**src/rtl/cpu_pkg.sv**
```systemverilog
// rtl/cpu_pkg.sv - shared constants and types for the MIPS execute stage
package cpu_pkg;

  localparam int DEF_WIDTH = 32;

  localparam logic [3:0] ALU_ADD  = 4'd0;
  localparam logic [3:0] ALU_SUB  = 4'd1;
  localparam logic [3:0] ALU_AND  = 4'd2;
  localparam logic [3:0] ALU_OR   = 4'd3;
  localparam logic [3:0] ALU_XOR  = 4'd4;
  localparam logic [3:0] ALU_NOR  = 4'd5;
  localparam logic [3:0] ALU_SLT  = 4'd6;
  localparam logic [3:0] ALU_SLTU = 4'd7;
  localparam logic [3:0] ALU_SLL  = 4'd8;
  localparam logic [3:0] ALU_SRL  = 4'd9;
  localparam logic [3:0] ALU_SRA  = 4'd10;
  localparam logic [3:0] ALU_LUI  = 4'd11;
  localparam logic [3:0] ALU_MFHI = 4'd12;
  localparam logic [3:0] ALU_MFLO = 4'd13;

  localparam logic [1:0] FWD_REG   = 2'd0;
  localparam logic [1:0] FWD_MEMWB = 2'd1;
  localparam logic [1:0] FWD_EXMEM = 2'd2;

  typedef enum logic [1:0] {
    MULT_IDLE = 2'd0,
    MULT_RUN  = 2'd1,
    MULT_DONE = 2'd2
  } mult_state_t;

endpackage

```
**src/rtl/ex_stage_mult_unit.sv**
```systemverilog
// rtl/ex_stage_mult_unit.sv - iterative signed shift-add multiplier owning HI/LO
import cpu_pkg::*;

module mult_unit #(
  parameter int WIDTH       = DEF_WIDTH,
  parameter int MULT_CYCLES = WIDTH
) (
  input  logic             clk,
  input  logic             reset,
  input  logic             start,
  input  logic             flush,
  input  logic [WIDTH-1:0] op_a,
  input  logic [WIDTH-1:0] op_b,
  output logic             stall,
  output logic             idle,
  output logic [WIDTH-1:0] hi,
  output logic [WIDTH-1:0] lo
);

  localparam int CNT_W = $clog2(MULT_CYCLES + 1);

  mult_state_t          state;
  logic [2*WIDTH-1:0]   acc;
  logic [2*WIDTH-1:0]   mcand;
  logic [WIDTH-1:0]     mplier;
  logic                 neg;
  logic [CNT_W-1:0]     count;
  logic                 accept;
  logic [WIDTH-1:0]     abs_a;
  logic [WIDTH-1:0]     abs_b;

  assign accept = (state == MULT_IDLE) && start && !flush && !reset;
  assign stall  = accept || (state == MULT_RUN);
  assign idle   = (state == MULT_IDLE);
  assign abs_a  = op_a[WIDTH-1] ? -op_a : op_a;
  assign abs_b  = op_b[WIDTH-1] ? -op_b : op_b;

  always_ff @(posedge clk) begin
    if (reset) begin
      state  <= MULT_IDLE;
      acc    <= '0;
      mcand  <= '0;
      mplier <= '0;
      neg    <= 1'b0;
      count  <= '0;
      hi     <= '0;
      lo     <= '0;
    end else begin
      case (state)
        MULT_IDLE: begin
          if (accept) begin
            mcand  <= {{WIDTH{1'b0}}, abs_a};
            mplier <= abs_b;
            neg    <= op_a[WIDTH-1] ^ op_b[WIDTH-1];
            acc    <= '0;
            count  <= '0;
            state  <= MULT_RUN;
          end
        end
        MULT_RUN: begin
          if (flush) begin
            state <= MULT_IDLE;
          end else begin
            // Magnitudes only; the sign is applied once in DONE.
            if (mplier[0]) acc <= acc + mcand;
            mcand  <= mcand << 1;
            mplier <= mplier >> 1;
            count  <= count + 1'b1;
            if (count == CNT_W'(MULT_CYCLES - 1)) state <= MULT_DONE;
          end
        end
        MULT_DONE: begin
          state <= MULT_IDLE;
          if (!flush) {hi, lo} <= neg ? -acc : acc;
        end
        default: state <= MULT_IDLE;
      endcase
    end
  end

endmodule

```
**src/rtl/ex_stage.sv**
```systemverilog
// rtl/ex_stage.sv - MIPS execute stage: forwarding muxes, ALU, multiplier and EX/MEM register
import cpu_pkg::*;

module ex_stage #(
  parameter int WIDTH       = DEF_WIDTH,
  parameter int MULT_CYCLES = WIDTH
) (
  input  logic             clk,
  input  logic             reset,
  input  logic             ID_EX_Valid,
  input  logic [WIDTH-1:0] ID_EX_ReadData1,
  input  logic [WIDTH-1:0] ID_EX_ReadData2,
  input  logic [WIDTH-1:0] ID_EX_SignExtImm,
  input  logic [4:0]       ID_EX_Shamt,
  input  logic [3:0]       ID_EX_ALUOp,
  input  logic             ID_EX_ALUSrc,
  input  logic [4:0]       ID_EX_WriteReg,
  input  logic             ID_EX_RegWrite,
  input  logic             ID_EX_MemRead,
  input  logic             ID_EX_MemWrite,
  input  logic             ID_EX_MemtoReg,
  input  logic             ID_EX_IsMult,
  input  logic [1:0]       Mux_ForwardA,
  input  logic [1:0]       Mux_ForwardB,
  input  logic [WIDTH-1:0] MEM_WB_WriteData,
  input  logic             Ex_Flush,
  output logic             Stall_Ex,
  output logic             EX_MEM_Valid,
  output logic [WIDTH-1:0] EX_MEM_ALUResult,
  output logic [WIDTH-1:0] EX_MEM_StoreData,
  output logic [4:0]       EX_MEM_WriteReg,
  output logic             EX_MEM_RegWrite,
  output logic             EX_MEM_MemRead,
  output logic             EX_MEM_MemWrite,
  output logic             EX_MEM_MemtoReg
);

  logic [WIDTH-1:0] op_a;
  logic [WIDTH-1:0] fwd_b;
  logic [WIDTH-1:0] op_b;
  logic [WIDTH-1:0] alu_result;
  logic [WIDTH-1:0] hi;
  logic [WIDTH-1:0] lo;
  logic             mult_idle;
  logic             bubble;

  always_comb begin
    case (Mux_ForwardA)
      FWD_MEMWB: op_a = MEM_WB_WriteData;
      FWD_EXMEM: op_a = EX_MEM_ALUResult;
      default:   op_a = ID_EX_ReadData1;
    endcase
    case (Mux_ForwardB)
      FWD_MEMWB: fwd_b = MEM_WB_WriteData;
      FWD_EXMEM: fwd_b = EX_MEM_ALUResult;
      default:   fwd_b = ID_EX_ReadData2;
    endcase
  end

  assign op_b = ID_EX_ALUSrc ? ID_EX_SignExtImm : fwd_b;

  always_comb begin
    alu_result = '0;
    case (ID_EX_ALUOp)
      ALU_ADD:  alu_result = op_a + op_b;
      ALU_SUB:  alu_result = op_a - op_b;
      ALU_AND:  alu_result = op_a & op_b;
      ALU_OR:   alu_result = op_a | op_b;
      ALU_XOR:  alu_result = op_a ^ op_b;
      ALU_NOR:  alu_result = ~(op_a | op_b);
      ALU_SLT:  alu_result = {{(WIDTH-1){1'b0}}, $signed(op_a) < $signed(op_b)};
      ALU_SLTU: alu_result = {{(WIDTH-1){1'b0}}, op_a < op_b};
      ALU_SLL:  alu_result = fwd_b << ID_EX_Shamt;
      ALU_SRL:  alu_result = fwd_b >> ID_EX_Shamt;
      ALU_SRA:  alu_result = $signed(fwd_b) >>> ID_EX_Shamt;
      ALU_LUI:  alu_result = {op_b[15:0], {(WIDTH-16){1'b0}}};
      ALU_MFHI: alu_result = hi;
      ALU_MFLO: alu_result = lo;
      default:  alu_result = '0;
    endcase
  end

  mult_unit #(.WIDTH(WIDTH), .MULT_CYCLES(MULT_CYCLES)) u_mult (
    .clk   (clk),
    .reset (reset),
    .start (ID_EX_Valid && ID_EX_IsMult),
    .flush (Ex_Flush),
    .op_a  (op_a),
    .op_b  (op_b),
    .stall (Stall_Ex),
    .idle  (mult_idle),
    .hi    (hi),
    .lo    (lo)
  );

  // MULT itself never writes the GPR file, so it always leaves a bubble.
  assign bubble = Ex_Flush || !ID_EX_Valid || Stall_Ex || !mult_idle || ID_EX_IsMult;

  always_ff @(posedge clk) begin
    if (reset || bubble) begin
      EX_MEM_Valid     <= 1'b0;
      EX_MEM_ALUResult <= '0;
      EX_MEM_StoreData <= '0;
      EX_MEM_WriteReg  <= '0;
      EX_MEM_RegWrite  <= 1'b0;
      EX_MEM_MemRead   <= 1'b0;
      EX_MEM_MemWrite  <= 1'b0;
      EX_MEM_MemtoReg  <= 1'b0;
    end else begin
      EX_MEM_Valid     <= 1'b1;
      EX_MEM_ALUResult <= alu_result;
      EX_MEM_StoreData <= fwd_b;
      EX_MEM_WriteReg  <= ID_EX_WriteReg;
      EX_MEM_RegWrite  <= ID_EX_RegWrite;
      EX_MEM_MemRead   <= ID_EX_MemRead;
      EX_MEM_MemWrite  <= ID_EX_MemWrite;
      EX_MEM_MemtoReg  <= ID_EX_MemtoReg;
    end
  end

endmodule

```
**config.mk**
```make
export PLATFORM = ihp-sg13g2
export DESIGN_NAME = ex_stage
export DESIGN_NICKNAME = d
export VERILOG_FILES = /design/src/rtl/cpu_pkg.sv /design/src/rtl/ex_stage_mult_unit.sv /design/src/rtl/ex_stage.sv
export SDC_FILE = /design/constraint.sdc
export NUM_CORES = 1
export LEC_CHECK = 0
export BUFFER_PORTS_ARGS = -buffer_cell sg13g2_buf_4
export CORE_MARGIN = 22
export CORE_UTILIZATION = 55
export DETAILED_ROUTE_END_ITERATION = 8
export GPL_TIMING_DRIVEN = 0
export PLACE_DENSITY_LB_ADDON = 0.15
export SYNTH_ARGS = -nofsm -noshare
export SYNTH_HDL_FRONTEND = slang
export SYNTH_SLANG_ARGS = --single-unit
```
**constraint.sdc**
```tcl
create_clock -name clk -period 3.2 [get_ports clk]
set_clock_uncertainty 0.2 [all_clocks]
set_input_delay 0.16 -clock clk [delete_from_list [all_inputs] [get_ports clk]]
set_output_delay 0.16 -clock clk [all_outputs]
set_load 0.005 [all_outputs]
```
Word level (Yosys, flattened, before mapping)
Cells that the tools add are included.
- logic and storage cells: 105
- flip-flop bits (word level): 307
- output and inout bits: 75
- input port bits: 156
- shift-type cells: 3
- bitwise operators: 6
- multiplexer cells: 25
- reduce and logical (&&, ||, !) cells: 22
- equality and inequality tests: 24
- $lt $le $gt $ge: 2
- add/sub/neg operators: 7
- operators with widths (kind ; number):
    $pmux W32 S14 ; 1
    $mux W64 ; 6
    $pmux W64 S2 ; 2
    $pmux W32 S2 ; 3
    $mux W32 ; 5
    $add A64 B64 Y64 ; 1
    $lt A32 B32 Y1 ; 2
    $neg A32 Y32 ; 2
    $neg A64 Y64 ; 1
    $add A32 B32 Y32 ; 1
    $and A32 B32 Y32 ; 1
    $not A32 Y32 ; 1
    $or A32 B32 Y32 ; 1
    $shl A32 B5 Y32 ; 1
    $shr A32 B5 Y32 ; 1
    $sshr A32 B5 Y32 ; 1
    $sub A32 B32 Y32 ; 1
    $xor A32 B32 Y32 ; 1
    $eq A4 B4 Y1 const B ; 6
    $eq A4 B3 Y1 const B ; 4
    $mux W6 ; 2
    $pmux W6 S2 ; 1
    $eq A4 B2 Y1 const B ; 2
    $add A6 B1 Y6 const B ; 1
    21 further kinds ; 41

Logic depth before layout (Yosys ltp)
Gate-level depths: netlist of the first run.
- depth in word-level cells: 10
- gate-level depth with buffers: 26
- gate-level depth less buffers: 17

Hierarchy
A second synthesis of the first run with hierarchy kept.
- cells, all modules: 4590
- area, all modules: 56925.8 sq um
- modules (own cells, without submodules) (module ; seq. area each (sq um) ; cells an instance ; area an instance (sq um) ; times used):
    mult_unit ; 11414.4 ; 2427 ; 31798.5 ; 1
    ex_stage ; 3625.2 ; 2163 ; 25127.3 ; 1

Worst setup path before layout of the first run
Ideal clock, no wire load.
- path type: flip-flop to flip-flop
- start point: register u_mult.acc[0]
- end point: register u_mult.hi[31]
- stages on the path, launching flop included: 25
- arrival time: 2936 ps
- slack: -61 ps
- clock period less this slack: 3261 ps
- library setup time: 125 ps
- required time: 2875 ps
- buffers on the path: 7
- path through: dfrbpq_1 > buf_8 > or4_1 > buf_4 > nor4_2 > and4_1 > buf_2 > nand4_1 > nor4_2 > nand4_1 > nor4_2 > nand4_1 > buf_4 > nand3b_1 > buf_4 > or3_1 > buf_4 > nor3_2 > nand3b_1 > or2_1 > buf_4 > nor3_2 > mux2_1 > nand3_1 > o21ai_1
- word-level cells in the longest chain between the ends: 2
- ends and longest elaborated chain (what ; RTL line ; RTL):
    start: declaration ; ex_stage_mult_unit.sv:23 ; logic [2*WIDTH-1:0] acc;
    start signal: assignment ; ex_stage_mult_unit.sv:65 ; if (mplier[0]) acc <= acc + mcand;
    $neg A64 Y64 ; ex_stage_mult_unit.sv:74 ; if (!flush) {hi, lo} <= neg ? -acc : acc;
    $mux W64 ; ex_stage_mult_unit.sv:74 ;
    end signal: assignment ; ex_stage_mult_unit.sv:74 ;
    end: declaration ; ex_stage_mult_unit.sv:16 ; output logic [WIDTH-1:0] hi,
Every way passes these cells.
A chain may end at the register's enable or synchronous reset.

Worst setup path after layout of the first run
- start point: register u_mult.acc[0]
- end point: register u_mult.lo[6]
- word-level cells in the longest chain between the ends: 2
- ends and longest elaborated chain (what ; RTL line ; RTL):
    $neg A64 Y64 ; ex_stage_mult_unit.sv:74 ;
    $mux W64 ; ex_stage_mult_unit.sv:74 ;
    end signal: assignment ; ex_stage_mult_unit.sv:74 ;
    end: declaration ; ex_stage_mult_unit.sv:17 ; output logic [WIDTH-1:0] lo
Every way passes these cells.

==> results of run 1 <==
## power by group
part | switching [uW] | total (uW) | internal [uW]
sequential | 13.0 | 5260 | 5250
combinational | 1610 | 2710 | 1100
clock | 1280 | 3560 | 2270
total | 2900 | 11500 | 8620
## worst max-delay path: cells and delay by family, from the launching register on
family                    cells  cell delay [ns]
AOI/OAI and AO/OA             1             0.14
xor gates and xnor gates      1             0.18
buffers and inverters        32             2.25
DFF                           1             0.19
and+or+nand+nor               4             0.52
## cells by family (layout without fill, tap and decap cells)
kind of cell    after synthesis  after routing  synth area share
other cells                   1            307         0.0001335
mux                         205            205           0.06880
xor+xnor                    250            250           0.06676
compound gates             1163           1163            0.2152
simple gates               1775           1775            0.2738
flops                       307            307            0.2767
buf+inv                     708           1563           0.09857
## worst max-delay path by stage
stage	startpoint	endpoint	slack, ns
after CTS	u_mult.acc[3]	u_mult.hi[31]	-0.23
after global routing	u_mult.acc[0]	u_mult.lo[6]	-0.53
after global placement	u_mult.mcand[3]	u_mult.acc[63]	-0.97
after detailed placement	Mux_ForwardB[1]	EX_MEM_ALUResult[31]	-2.18
after floorplan	u_mult.acc[0]	u_mult.hi[31]	-0.04
final	u_mult.acc[0]	u_mult.lo[6]	-0.40
## layout make-up
type | count | area, um2 | area share
multi-input combinational | 3393 | 34940 | 0.5061
sequential | 307 | 15060 | 0.2181
timing repair buffer | 860 | 9019 | 0.1306
buffer | 539 | 4893 | 0.07088
clock buffer | 50 | 2268 | 0.03285
tie | 307 | 2228 | 0.03227
inverter | 114 | 635.0 | 0.009199
## per-layer routing
layer / up-vias / GRT usage / routed length [um]
Metal3: 3337 / 0.2633 / 74890
Metal2: 17474 / 0.4340 / 79420
Metal1: 17278 / - / -
Metal5: - / 0.003429 / 2565
Metal4: 297 / 0.04925 / 32420
## state kept, by name, indices dropped and copies added, names as in the netlist
signal	cells
EX_MEM_MemtoReg	1
EX_MEM_RegWrite	1
EX_MEM_Valid	1
u_mult.hi	32
u_mult.state	2
u_mult.lo	32
u_mult.acc	64
EX_MEM_ALUResult	32
EX_MEM_MemRead	1
EX_MEM_StoreData	32
u_mult.mcand	64
EX_MEM_WriteReg	5
u_mult.count	6
u_mult.neg	1
u_mult.mplier	32
EX_MEM_MemWrite	1
## cell usage in the layout, fill, tap and decap left out, drive strengths merged, types with 190 or more instances in the layout
master	count
xnor2	190
nand2	393
mux2	204
tiehi	307
nor2	553
o21ai	396
buf	1439
nor3	195
dfrbpq	307
a21oi	416
## per-stage QoR
| stage | std cells | worst slack (ns) | setup TNS, ns | utilization | total power (uW) |
|---|---|---|---|---|---|
| after floorplan | 4715 | -0.04124 | -0.04124 | - | 6766 |
| after global placement | 4930 | -0.9686 | -39.22 | 0.6136 | 7426 |
| after detailed placement | 5214 | -2.177 | -169.69 | 0.6348 | 7540 |
| after CTS | 5482 | -0.2348 | -3.015 | 0.6943 | 11290 |
| after global routing | 5570 | -0.5318 | -12.44 | 0.7095 | 11800 |
| final | 5570 | -0.3960 | -4.661 | 0.7095 | 11530 |
## what timing repair did
item                                    in CTS  in global routing
setup buffers                              252                164
endpoints found under the setup margin     152                106
pin swaps                                  115                179
endpoints found under the hold margin       10                  0
gates resized for setup                    331                167
hold buffers                                10                  0
==> impl_table.tex, run 1 <==
\begin{tabular}{lr}
\hline
Metric & Value \\
\hline
\multicolumn{2}{l}{\textbf{Status}} \\
Result of the run & complete, but fails checks \\
Violated checks & negative setup slack \\
\multicolumn{2}{l}{\textbf{Clock tree}} \\
CTS buffer count & 48 \\
Worst-Skew Late Latency & 0.29 ns \\
Root buf cell & sg13g2\_buf\_16 \\
Clock slew at reported path FFs & 0.03 ns \\
Number of levels in the clock H-tree & 3 \\
Number of buffers between clock root and the deepest sink & 3 \\
TritonCTS clock tree & done \\
Sink Count & 307 \\
\multicolumn{2}{l}{\textbf{Setup path}} \\
Arr. time, crit path & 3.55 ns \\
Reg2Reg Depth & 38 \\
Required time at the worst-slack endpoint & 3.16 ns \\
CP dominant cell by count & sg13g2\_buf\_1 \\
Type of the setup path with the least slack & reg2reg \\
Launch point of the worst reg-to-reg path & u\_mult.acc[0] \\
Worst reg2reg path endpoint & u\_mult.lo[6] \\
Cell type of the slowest stage on the worst timing path & sg13g2\_or4\_1 \\
Startpoint types & flip-flop \\
Critical Path End Type & flip-flop \\
Reg-to-reg slack, setup & -0.40 ns \\
Delay of the slowest critical-path stage & 0.23 ns \\
Critical-path maximum fanout & 5 \\
\multicolumn{2}{l}{\textbf{Floorplan}} \\
Placeable Area & 0.09730 mm2 \\
Die height & 358.4 um \\
Starting density of the core & 0.5587 \\
Die extent in x & 358.4 um \\
Top-level port count & 231 \\
Number of tap cells inserted & 0 \\
Row count & 82 \\
DIE AREA & 0.1284 mm2 \\
\multicolumn{2}{l}{\textbf{Global route}} \\
Pin count of the biggest net entering global routing & 11 \\
GR Util All Layers & 0.1819 \\
Initial antenna violation count & 2 \\
Vias in the first global route & 33819 \\
First-pass GRT wire length & 265000 um \\
Remaining Overflow, GRT & 0 \\
\multicolumn{2}{l}{\textbf{STA}} \\
Least-Margin Pin Slew & 0.4329 ns \\
Time the final worst path needs with I/O delays and setup & 3.596 ns \\
Worst max-slew margin expressed relative to the limit & 0.8273 \\
Period utilization & 1.124 \\
Final worst-path setup slack & -0.3960 ns \\
Setup repair after global routing missed its margin & yes \\
Final hold vios & 0 \\
Fmax & 278.1 MHz \\
Worst hold slack after final layout & 0.1112 ns \\
Final setup violation count & 41 \\
Final count of pins violating max slew & 0 \\
Number of max-fanout violations in the final report & 0 \\
\multicolumn{2}{l}{\textbf{Run}} \\
Max Cap Viol & 0 \\
\multicolumn{2}{l}{\textbf{Power}} \\
Static leakage & 2.205 uW \\
Peak supply drop & 5.992 mV \\
Total power divided by cell area & 167.0 mW/mm2 \\
\multicolumn{2}{l}{\textbf{Synth}} \\
Sequential share of the synthesized area & 0.2767 \\
Netlist Area Pre-Place & 0.05436 mm2 \\
Synth top area cells & sg13g2\_dfrbpq\_1, sg13g2\_nor2\_1, sg13g2\_a21oi\_1, sg13g2\_mux2\_1, sg13g2\_o21ai\_1 \\
Count of state elements after synthesis & 307 \\
Unique masters post-synth & 36 \\
Post-Synthesis Mean Instance Area & 12.33 um2 \\
Synth warn & 1 \\
Cell type contributing the most total cell area after synthesis & sg13g2\_dfrbpq\_1 \\
Fraction of synthesized cell area taken by the top area cell type & 0.2767 \\
Number of instances in the synthesized netlist & 4409 \\
Most common cell in the synthesized netlist & sg13g2\_nor2\_1 \\
Top flip-flop cell by instance count after synthesis & sg13g2\_dfrbpq\_1 \\
Commonest cells post-synth & sg13g2\_nor2\_1, sg13g2\_buf\_1, sg13g2\_a21oi\_1 \\
\multicolumn{2}{l}{\textbf{Cells and area}} \\
Net count reported at finish & 5726 \\
Layout cell share with drive strength beyond 1 & 0.1280 \\
Count of fill cells added during filler insertion & 4832 \\
Layout overhead on the synthesized area & 27.00\% \\
Post-Layout Inst Area & 0.06904 mm2 \\
Ant. Diodes & 0 \\
\multicolumn{2}{l}{\textbf{Route}} \\
Average via count per standard cell & 6.892 \\
Wire per inst & 33.99 um \\
Number of nets still failing antenna checks after routing & 0 \\
Drt first pass iters & 5 \\
Total detailed-routing wirelength & 189300 um \\
First DRT Iteration DRCs & 4212 \\
Vias & 38386 \\
DRC violation count after routing & 0 \\
\multicolumn{2}{l}{\textbf{Hold path}} \\
Hold Path Stages & 2 \\
Hold Path End & u\_mult.lo[22] \\
Hold Crit Class & reg2reg \\
HP Start & u\_mult.lo[22] \\
\multicolumn{2}{l}{\textbf{Placement}} \\
Total half-perimeter wirelength after legalization and detailed placement & 148300 um \\
Buffers added on ports & 215 \\
Placed cell area & 0.06176 mm2 \\
Final weighted congestion in routability-driven placement & 0.6157 \\
\hline
\end{tabular}
Note: power is estimated with default switching activity, not from simulation.
==> inputs of run 2 (changes only) <==
- CELL_PAD_IN_SITES_DETAIL_PLACEMENT: default -> 1
- CELL_PAD_IN_SITES_GLOBAL_PLACEMENT: default -> 1
- CORE_UTILIZATION: 55 -> 44
==> run 2 against run 1 <==
  * The run still ends with negative setup slack unresolved
  * First-iteration DRC count is 11% lower
  * Register-to-register slack better by 0.07 ns
  * Worst setup slack better by 0.014 ns
  * Cell count shrank 0.18%
  * Critical path depth is 1 higher
  * Critical path type is now in2reg
  * Largest power group unchanged
==> impl_table.tex, run 2 (synthesis gave the netlist of run 1 again) <==
\begin{tabular}{lr}
\hline
Metric & Value \\
\hline
\multicolumn{2}{l}{\textbf{Global route}} \\
GR Util All Layers & 0.1704 \\
Initial antenna violation count & 1 \\
Remaining Overflow, GRT & 0 \\
Vias in the first global route & 35268 \\
First-pass GRT wire length & 296300 um \\
Pin count of the biggest net entering global routing & 9 \\
\multicolumn{2}{l}{\textbf{Cells and area}} \\
Footprint of the multi-input gates & 0.03503 mm2 \\
Ant. Diodes & 0 \\
Layout cell share with drive strength beyond 1 & 0.1342 \\
Final non-filler cell total & 5560 \\
Regs by FF count & u\_mult.acc x64, u\_mult.mcand x64 \\
Count of fill cells added during filler insertion & 8973 \\
Layout overhead on the synthesized area & 27.54\% \\
Register cell area after layout & 0.01505 mm2 \\
Net count reported at finish & 5716 \\
Commonest non-fill, non-tap cell in the layout & sg13g2\_buf\_1 \\
Most frequent cells in the layout & sg13g2\_buf\_1, sg13g2\_nor2\_1, sg13g2\_o21ai\_1 \\
\multicolumn{2}{l}{\textbf{Power}} \\
NetSw & 3039 uW \\
Part of the power in combinational logic & 0.243 \\
Internal Power & 8667 uW \\
Switching portion of total power & 0.2595 \\
Clock network power share & 0.307 \\
Sequential Power Share & 0.450 \\
Peak supply drop & 6.994 mV \\
Total power divided by cell area & 168.9 mW/mm2 \\
Static leakage & 3.119 uW \\
\multicolumn{2}{l}{\textbf{Floorplan}} \\
Die height & 395.5 um \\
Top-level port count & 231 \\
Placeable Area & 0.1222 mm2 \\
Starting density of the core & 0.4449 \\
DIE AREA & 0.1564 mm2 \\
Die extent in x & 395.5 um \\
Number of tap cells inserted & 0 \\
Row count & 92 \\
\multicolumn{2}{l}{\textbf{Route}} \\
Wire per inst & 38.82 um \\
Vias & 37874 \\
Drt first pass iters & 5 \\
Total detailed-routing wirelength & 215800 um \\
Number of nets still failing antenna checks after routing & 0 \\
Average via count per standard cell & 6.812 \\
DRC violation count after routing & 0 \\
First DRT Iteration DRCs & 3729 \\
\multicolumn{2}{l}{\textbf{Setup path}} \\
Delay of the slowest critical-path stage & 0.18 ns \\
Required time at the worst-slack endpoint & 3.15 ns \\
CP dominant cell by count & sg13g2\_buf\_1 \\
Launch point of the worst reg-to-reg path & u\_mult.acc[0] \\
Critical Path End Type & flip-flop \\
Worst setup endpoint & EX\_MEM\_ALUResult[5] \\
Cell type of the slowest stage on the worst timing path & sg13g2\_a221oi\_1 \\
Critical-path maximum fanout & 8 \\
Origin of the worst setup path & Mux\_ForwardA[1] \\
Reg-to-reg slack, setup & -0.33 ns \\
Reg2Reg Depth & 21 \\
Type of the setup path with the least slack & in2reg \\
Arr. time, crit path & 3.53 ns \\
Worst reg2reg path endpoint & u\_mult.hi[31] \\
Startpoint types & input pin \\
\multicolumn{2}{l}{\textbf{STA}} \\
Final hold vios & 0 \\
Worst max-slew margin expressed relative to the limit & 0.7798 \\
Final worst-path setup slack & -0.3824 ns \\
Total Negative Setup Slacks & -5.254 ns \\
Final count of pins violating max slew & 0 \\
Final setup violation count & 43 \\
Time the final worst path needs with I/O delays and setup & 3.582 ns \\
Period utilization & 1.119 \\
Worst hold slack after final layout & 0.1081 ns \\
Fmax & 279.1 MHz \\
Setup repair after global routing missed its margin & yes \\
Least-Margin Pin Slew & 0.5520 ns \\
Number of max-fanout violations in the final report & 0 \\
\multicolumn{2}{l}{\textbf{Run}} \\
Max Cap Viol & 0 \\
\multicolumn{2}{l}{\textbf{Placement}} \\
Total half-perimeter wirelength after legalization and detailed placement & 169900 um \\
Final weighted congestion in routability-driven placement & 0.6104 \\
Buffers added on ports & 215 \\
Placed Instances & 5216 \\
\multicolumn{2}{l}{\textbf{Clock tree}} \\
Number of buffers between clock root and the deepest sink & 3 \\
Worst-Skew Late Latency & 0.30 ns \\
Clock slew at reported path FFs & 0.03 ns \\
Number of levels in the clock H-tree & 3 \\
Root buf cell & sg13g2\_buf\_16 \\
Sink Count & 307 \\
CTS buffer count & 48 \\
TritonCTS clock tree & done \\
\multicolumn{2}{l}{\textbf{Hold path}} \\
Hold Crit Class & reg2reg \\
Hold Path Stages & 2 \\
\multicolumn{2}{l}{\textbf{Status}} \\
Violated checks & negative setup slack \\
Result of the run & complete, but fails checks \\
\hline
\end{tabular}
-- run 2: cell types whose count changed in the layout (fill, tap and decap cells not counted), sizes merged --
| cell | change |
|---|---|
| buf | -10 |
-- run 2: what timing repair did --
item,4_1_cts,5_1_grt
setup endpoints to repair,160,101
setup buffers,188,198
gates resized for setup,350,213
pin swaps,118,183
hold buffers,10,0
hold endpoints to repair,10,0
-- run 2: per-layer routing --
metal / up-vias / wire [um] / track usage
Metal5: - / 1044 / 0.0006764
Metal1: 17257 / - / -
Metal2: 18088 / 103600 / 0.4309
Metal3: 2443 / 84200 / 0.2412
Metal4: 86 / 27030 / 0.03149
-- run 2: how the worst min path moves through the flow --
stage / from / endpoint
after floorplan: ID_EX_MemRead / EX_MEM_MemRead
after global placement: u_mult.hi[25] / u_mult.hi[25]
after detailed placement: u_mult.hi[25] / u_mult.hi[25]
after CTS: ID_EX_Shamt[4] / EX_MEM_ALUResult[18]
after global routing: MEM_WB_WriteData[29] / EX_MEM_StoreData[29]
final: u_mult.hi[25] / u_mult.hi[25]
-- run 2: power by group through the flow --
stage          registers, uW  clock network (uW)  logic, uW
3_5_place_dp            5310                   0       2320
6_report                5270                3590       2850
3_3_place_gp            5310                   0       2190
5_1_grt                 5270                3750       3010
2_1_floorplan           5300                   0       1460
4_1_cts                 5260                3590       2570
-- run 2: final cells by class --
| type | instances | share of cell area |
|---|---|---|
| flip-flops and latches | 307 | 0.2171 |
| tie cells | 307 | 0.03214 |
| repair buffers | 858 | 0.1323 |
| plain buffers | 531 | 0.07116 |
| clock buffers | 50 | 0.03271 |
| inverters | 114 | 0.009238 |
| multi-input cells | 3393 | 0.5053 |
-- run 2: per-stage QoR --
step | area (um2) | worst slack, ns | total power, uW | utilization
2_1_floorplan | 56580 | -0.04124 | 6766 | -
4_1_cts | 67160 | -0.2977 | 11430 | 0.5497
3_3_place_gp | 59700 | -1.085 | 7493 | 0.4886
6_report | 69330 | -0.3824 | 11710 | 0.5674
3_5_place_dp | 61780 | -2.278 | 7627 | 0.5056
5_1_grt | 69330 | -0.5334 | 12020 | 0.5674
-- run 2: worst max-delay path, delay by kind of cell --
family,cells,cell delay [ns]
and+or+nand+nor,4,0.41
xor gates and xnor gates,1,0.09
AOI/OAI and AO/OA,2,0.24
muxes,1,0.16
buffers and inverters,31,2.45
==> inputs of run 3 (changes only) <==
- CORE_ASPECT_RATIO: default -> 0.75
- REMOVE_ABC_BUFFERS: default -> 1
- SETUP_SLACK_MARGIN: default -> 0.4
==> run 3 against run 2 <==
  * The run ends with max-fanout violations, negative setup slack unresolved
  * First-iteration DRC count decreased by 25%
  * Wire length decreased by 5.5%
  * Worst setup slack got worse by 0.28 ns
  * Critical endpoint is now u_mult.lo[20]
  * Largest power group unchanged
  * Highest routed layer unchanged
==> impl_table.tex, run 3 (synthesis gave the netlist of run 1 again) <==
\begin{tabular}{lr}
\hline
Metric & Value \\
\hline
\multicolumn{2}{l}{\textbf{Status}} \\
Result of the run & complete, but fails checks \\
Violated checks & max-fanout violations, negative setup slack \\
\multicolumn{2}{l}{\textbf{Power}} \\
Sequential Power Share & 0.452 \\
Part of the power in combinational logic & 0.239 \\
Internal Power & 8651 uW \\
Total power divided by cell area & 171.3 mW/mm2 \\
NetSw & 3019 uW \\
Clock network power share & 0.310 \\
Switching portion of total power & 0.2586 \\
Static leakage & 3.256 uW \\
Peak supply drop & 4.423 mV \\
\multicolumn{2}{l}{\textbf{Cells and area}} \\
Commonest non-fill, non-tap cell in the layout & sg13g2\_buf\_1 \\
Layout cell share with drive strength beyond 1 & 0.1570 \\
Register cell area after layout & 0.01505 mm2 \\
Most frequent cells in the layout & sg13g2\_buf\_1, sg13g2\_nor2\_1, sg13g2\_o21ai\_1 \\
Net count reported at finish & 5507 \\
Regs by FF count & u\_mult.acc x64, u\_mult.mcand x64 \\
Count of fill cells added during filler insertion & 8859 \\
Footprint of the multi-input gates & 0.03522 mm2 \\
Layout overhead on the synthesized area & 25.34\% \\
Utilization after layout & 0.5555 \\
\multicolumn{2}{l}{\textbf{Floorplan}} \\
Die extent in x & 449.9 um \\
DIE AREA & 0.1567 mm2 \\
Number of tap cells inserted & 0 \\
Die height & 348.4 um \\
Row count & 80 \\
Top-level port count & 231 \\
Placeable Area & 0.1227 mm2 \\
Starting density of the core & 0.4432 \\
\multicolumn{2}{l}{\textbf{STA}} \\
Final count of pins violating max slew & 0 \\
Setup repair after global routing missed its margin & yes \\
Fmax & 259.1 MHz \\
Period utilization & 1.206 \\
Final hold vios & 0 \\
Least-Margin Pin Slew & 0.9212 ns \\
Worst max-slew margin expressed relative to the limit & 0.6326 \\
Time the final worst path needs with I/O delays and setup & 3.859 ns \\
Final worst-path setup slack & -0.6591 ns \\
Number of max-fanout violations in the final report & 1 \\
Final setup violation count & 81 \\
Total Negative Setup Slacks & -21.55 ns \\
\multicolumn{2}{l}{\textbf{Route}} \\
DRC violation count after routing & 0 \\
Number of nets still failing antenna checks after routing & 0 \\
Wire per inst & 38.09 um \\
First DRT Iteration DRCs & 2812 \\
Drt first pass iters & 5 \\
Vias & 35887 \\
Total detailed-routing wirelength & 204000 um \\
Average via count per standard cell & 6.702 \\
\multicolumn{2}{l}{\textbf{Setup path}} \\
Critical-path maximum fanout & 2 \\
Startpoint types & flip-flop \\
Cell type of the slowest stage on the worst timing path & sg13g2\_and4\_2 \\
Required time at the worst-slack endpoint & 3.17 ns \\
Delay of the slowest critical-path stage & 0.25 ns \\
CP dominant cell by count & sg13g2\_buf\_1 \\
Type of the setup path with the least slack & reg2reg \\
Delay-heaviest family, CP & buffers and inverters \\
Crit path buf inv count & 28 \\
Arr. time, crit path & 3.82 ns \\
Critical Path End Type & flip-flop \\
\multicolumn{2}{l}{\textbf{Hold path}} \\
Hold Crit Class & reg2reg \\
\multicolumn{2}{l}{\textbf{Global route}} \\
First-pass GRT wire length & 281400 um \\
GR Util All Layers & 0.1574 \\
Initial antenna violation count & 1 \\
Vias in the first global route & 35259 \\
Remaining Overflow, GRT & 0 \\
Pin count of the biggest net entering global routing & 9 \\
\multicolumn{2}{l}{\textbf{Clock tree}} \\
Worst-Skew Late Latency & 0.30 ns \\
Number of buffers between clock root and the deepest sink & 3 \\
Clock slew at reported path FFs & 0.03 ns \\
Root buf cell & sg13g2\_buf\_16 \\
Sink Count & 307 \\
Number of levels in the clock H-tree & 3 \\
CTS buffer count & 48 \\
TritonCTS clock tree & done \\
\multicolumn{2}{l}{\textbf{Run}} \\
Max Cap Viol & 0 \\
\multicolumn{2}{l}{\textbf{Placement}} \\
Total half-perimeter wirelength after legalization and detailed placement & 153100 um \\
Buffers added on ports & 230 \\
Final weighted congestion in routability-driven placement & 0.5830 \\
\hline
\end{tabular}
==> run 3: cell types whose count changed in the layout (fill, tap and decap cells not counted), moves of 16 or more <==
cell            previous run  this run
sg13g2_a21oi_1           349       333
sg13g2_a21oi_2            67        83
sg13g2_buf_1             923       659
sg13g2_buf_2             108       173
sg13g2_buf_8              66        49
sg13g2_nor2_1            513       493
sg13g2_nor2_2             40        60
==> run 3: metal layers <==
metal	up-vias	wire length, um	GRT usage
Metal1	16826	-	-
Metal2	17227	92310	0.3447
Metal3	1716	95210	0.2729
Metal4	118	12900	0.009651
Metal5	-	3539	0.008464
==> run 3: timing repair <==
item | in CTS | in global routing
hold buffers | 10 | 4
pin swaps | 162 | 169
setup buffers | 316 | 168
resized for setup | 427 | 241
endpoints found under the hold margin | 12 | 5
endpoints found under the setup margin | 212 | 178
==> run 3: cell type report <==
cell class / instances / share of cell area
clock buffers: 50 / 0.03329
diodes: 4 / 0.0003195
inverters: 114 / 0.009320
tie cells: 307 / 0.03270
repair buffers: 1180 / 0.1865
flip-flops and latches: 307 / 0.2209
multi-input cells: 3393 / 0.5170
==> run 3: stage by stage <==
step / hold slack, ns / instance area, um2 / instances / total power [uW] / setup slack, ns
6_report: 0.1009 / 68140 / 5355 / 11670 / -0.6591
5_1_grt: 0.009222 / 68120 / 5351 / 11960 / -0.8537
4_1_cts: 0.002260 / 65680 / 5179 / 11340 / -0.3564
3_5_place_dp: 0.09537 / 58470 / 4803 / 7454 / -2.729
3_3_place_gp: 0.09184 / 55190 / 4351 / 7307 / -8.882
2_1_floorplan: 0.01272 / 51850 / 4121 / 6564 / -2.685
==> run 3: path summary, 6_finish.rpt <==
path | start | to | slack, ns | cells after the start
max | u_mult.acc[0] | u_mult.lo[20] | -0.66 | 40
min | u_mult.lo[0] | u_mult.lo[0] | 0.10 | 2
max reg2reg | u_mult.acc[0] | u_mult.lo[20] | -0.66 | 40
min reg2reg | u_mult.lo[0] | u_mult.lo[0] | 0.10 | 2
==> run 3: power by group through the flow <==
stage / combinational [uW] / clock [uW] / sequential (uW)
3_5_place_dp: 2140 / 0 / 5320
5_1_grt: 2930 / 3760 / 5270
2_1_floorplan: 1250 / 0 / 5310
6_report: 2790 / 3610 / 5270
3_3_place_gp: 1990 / 0 / 5320
4_1_cts: 2470 / 3590 / 5270
==> run 3: worst reg2reg max path: cells and delay by family (launching register included) <==
| family | cells | stage delay [ns] |
|---|---|---|
| compound gates | 1 | 0.10 |
| xor+xnor | 1 | 0.10 |
| buf+inv | 28 | 1.99 |
| flops | 1 | 0.19 |
| simple gates | 10 | 1.17 |
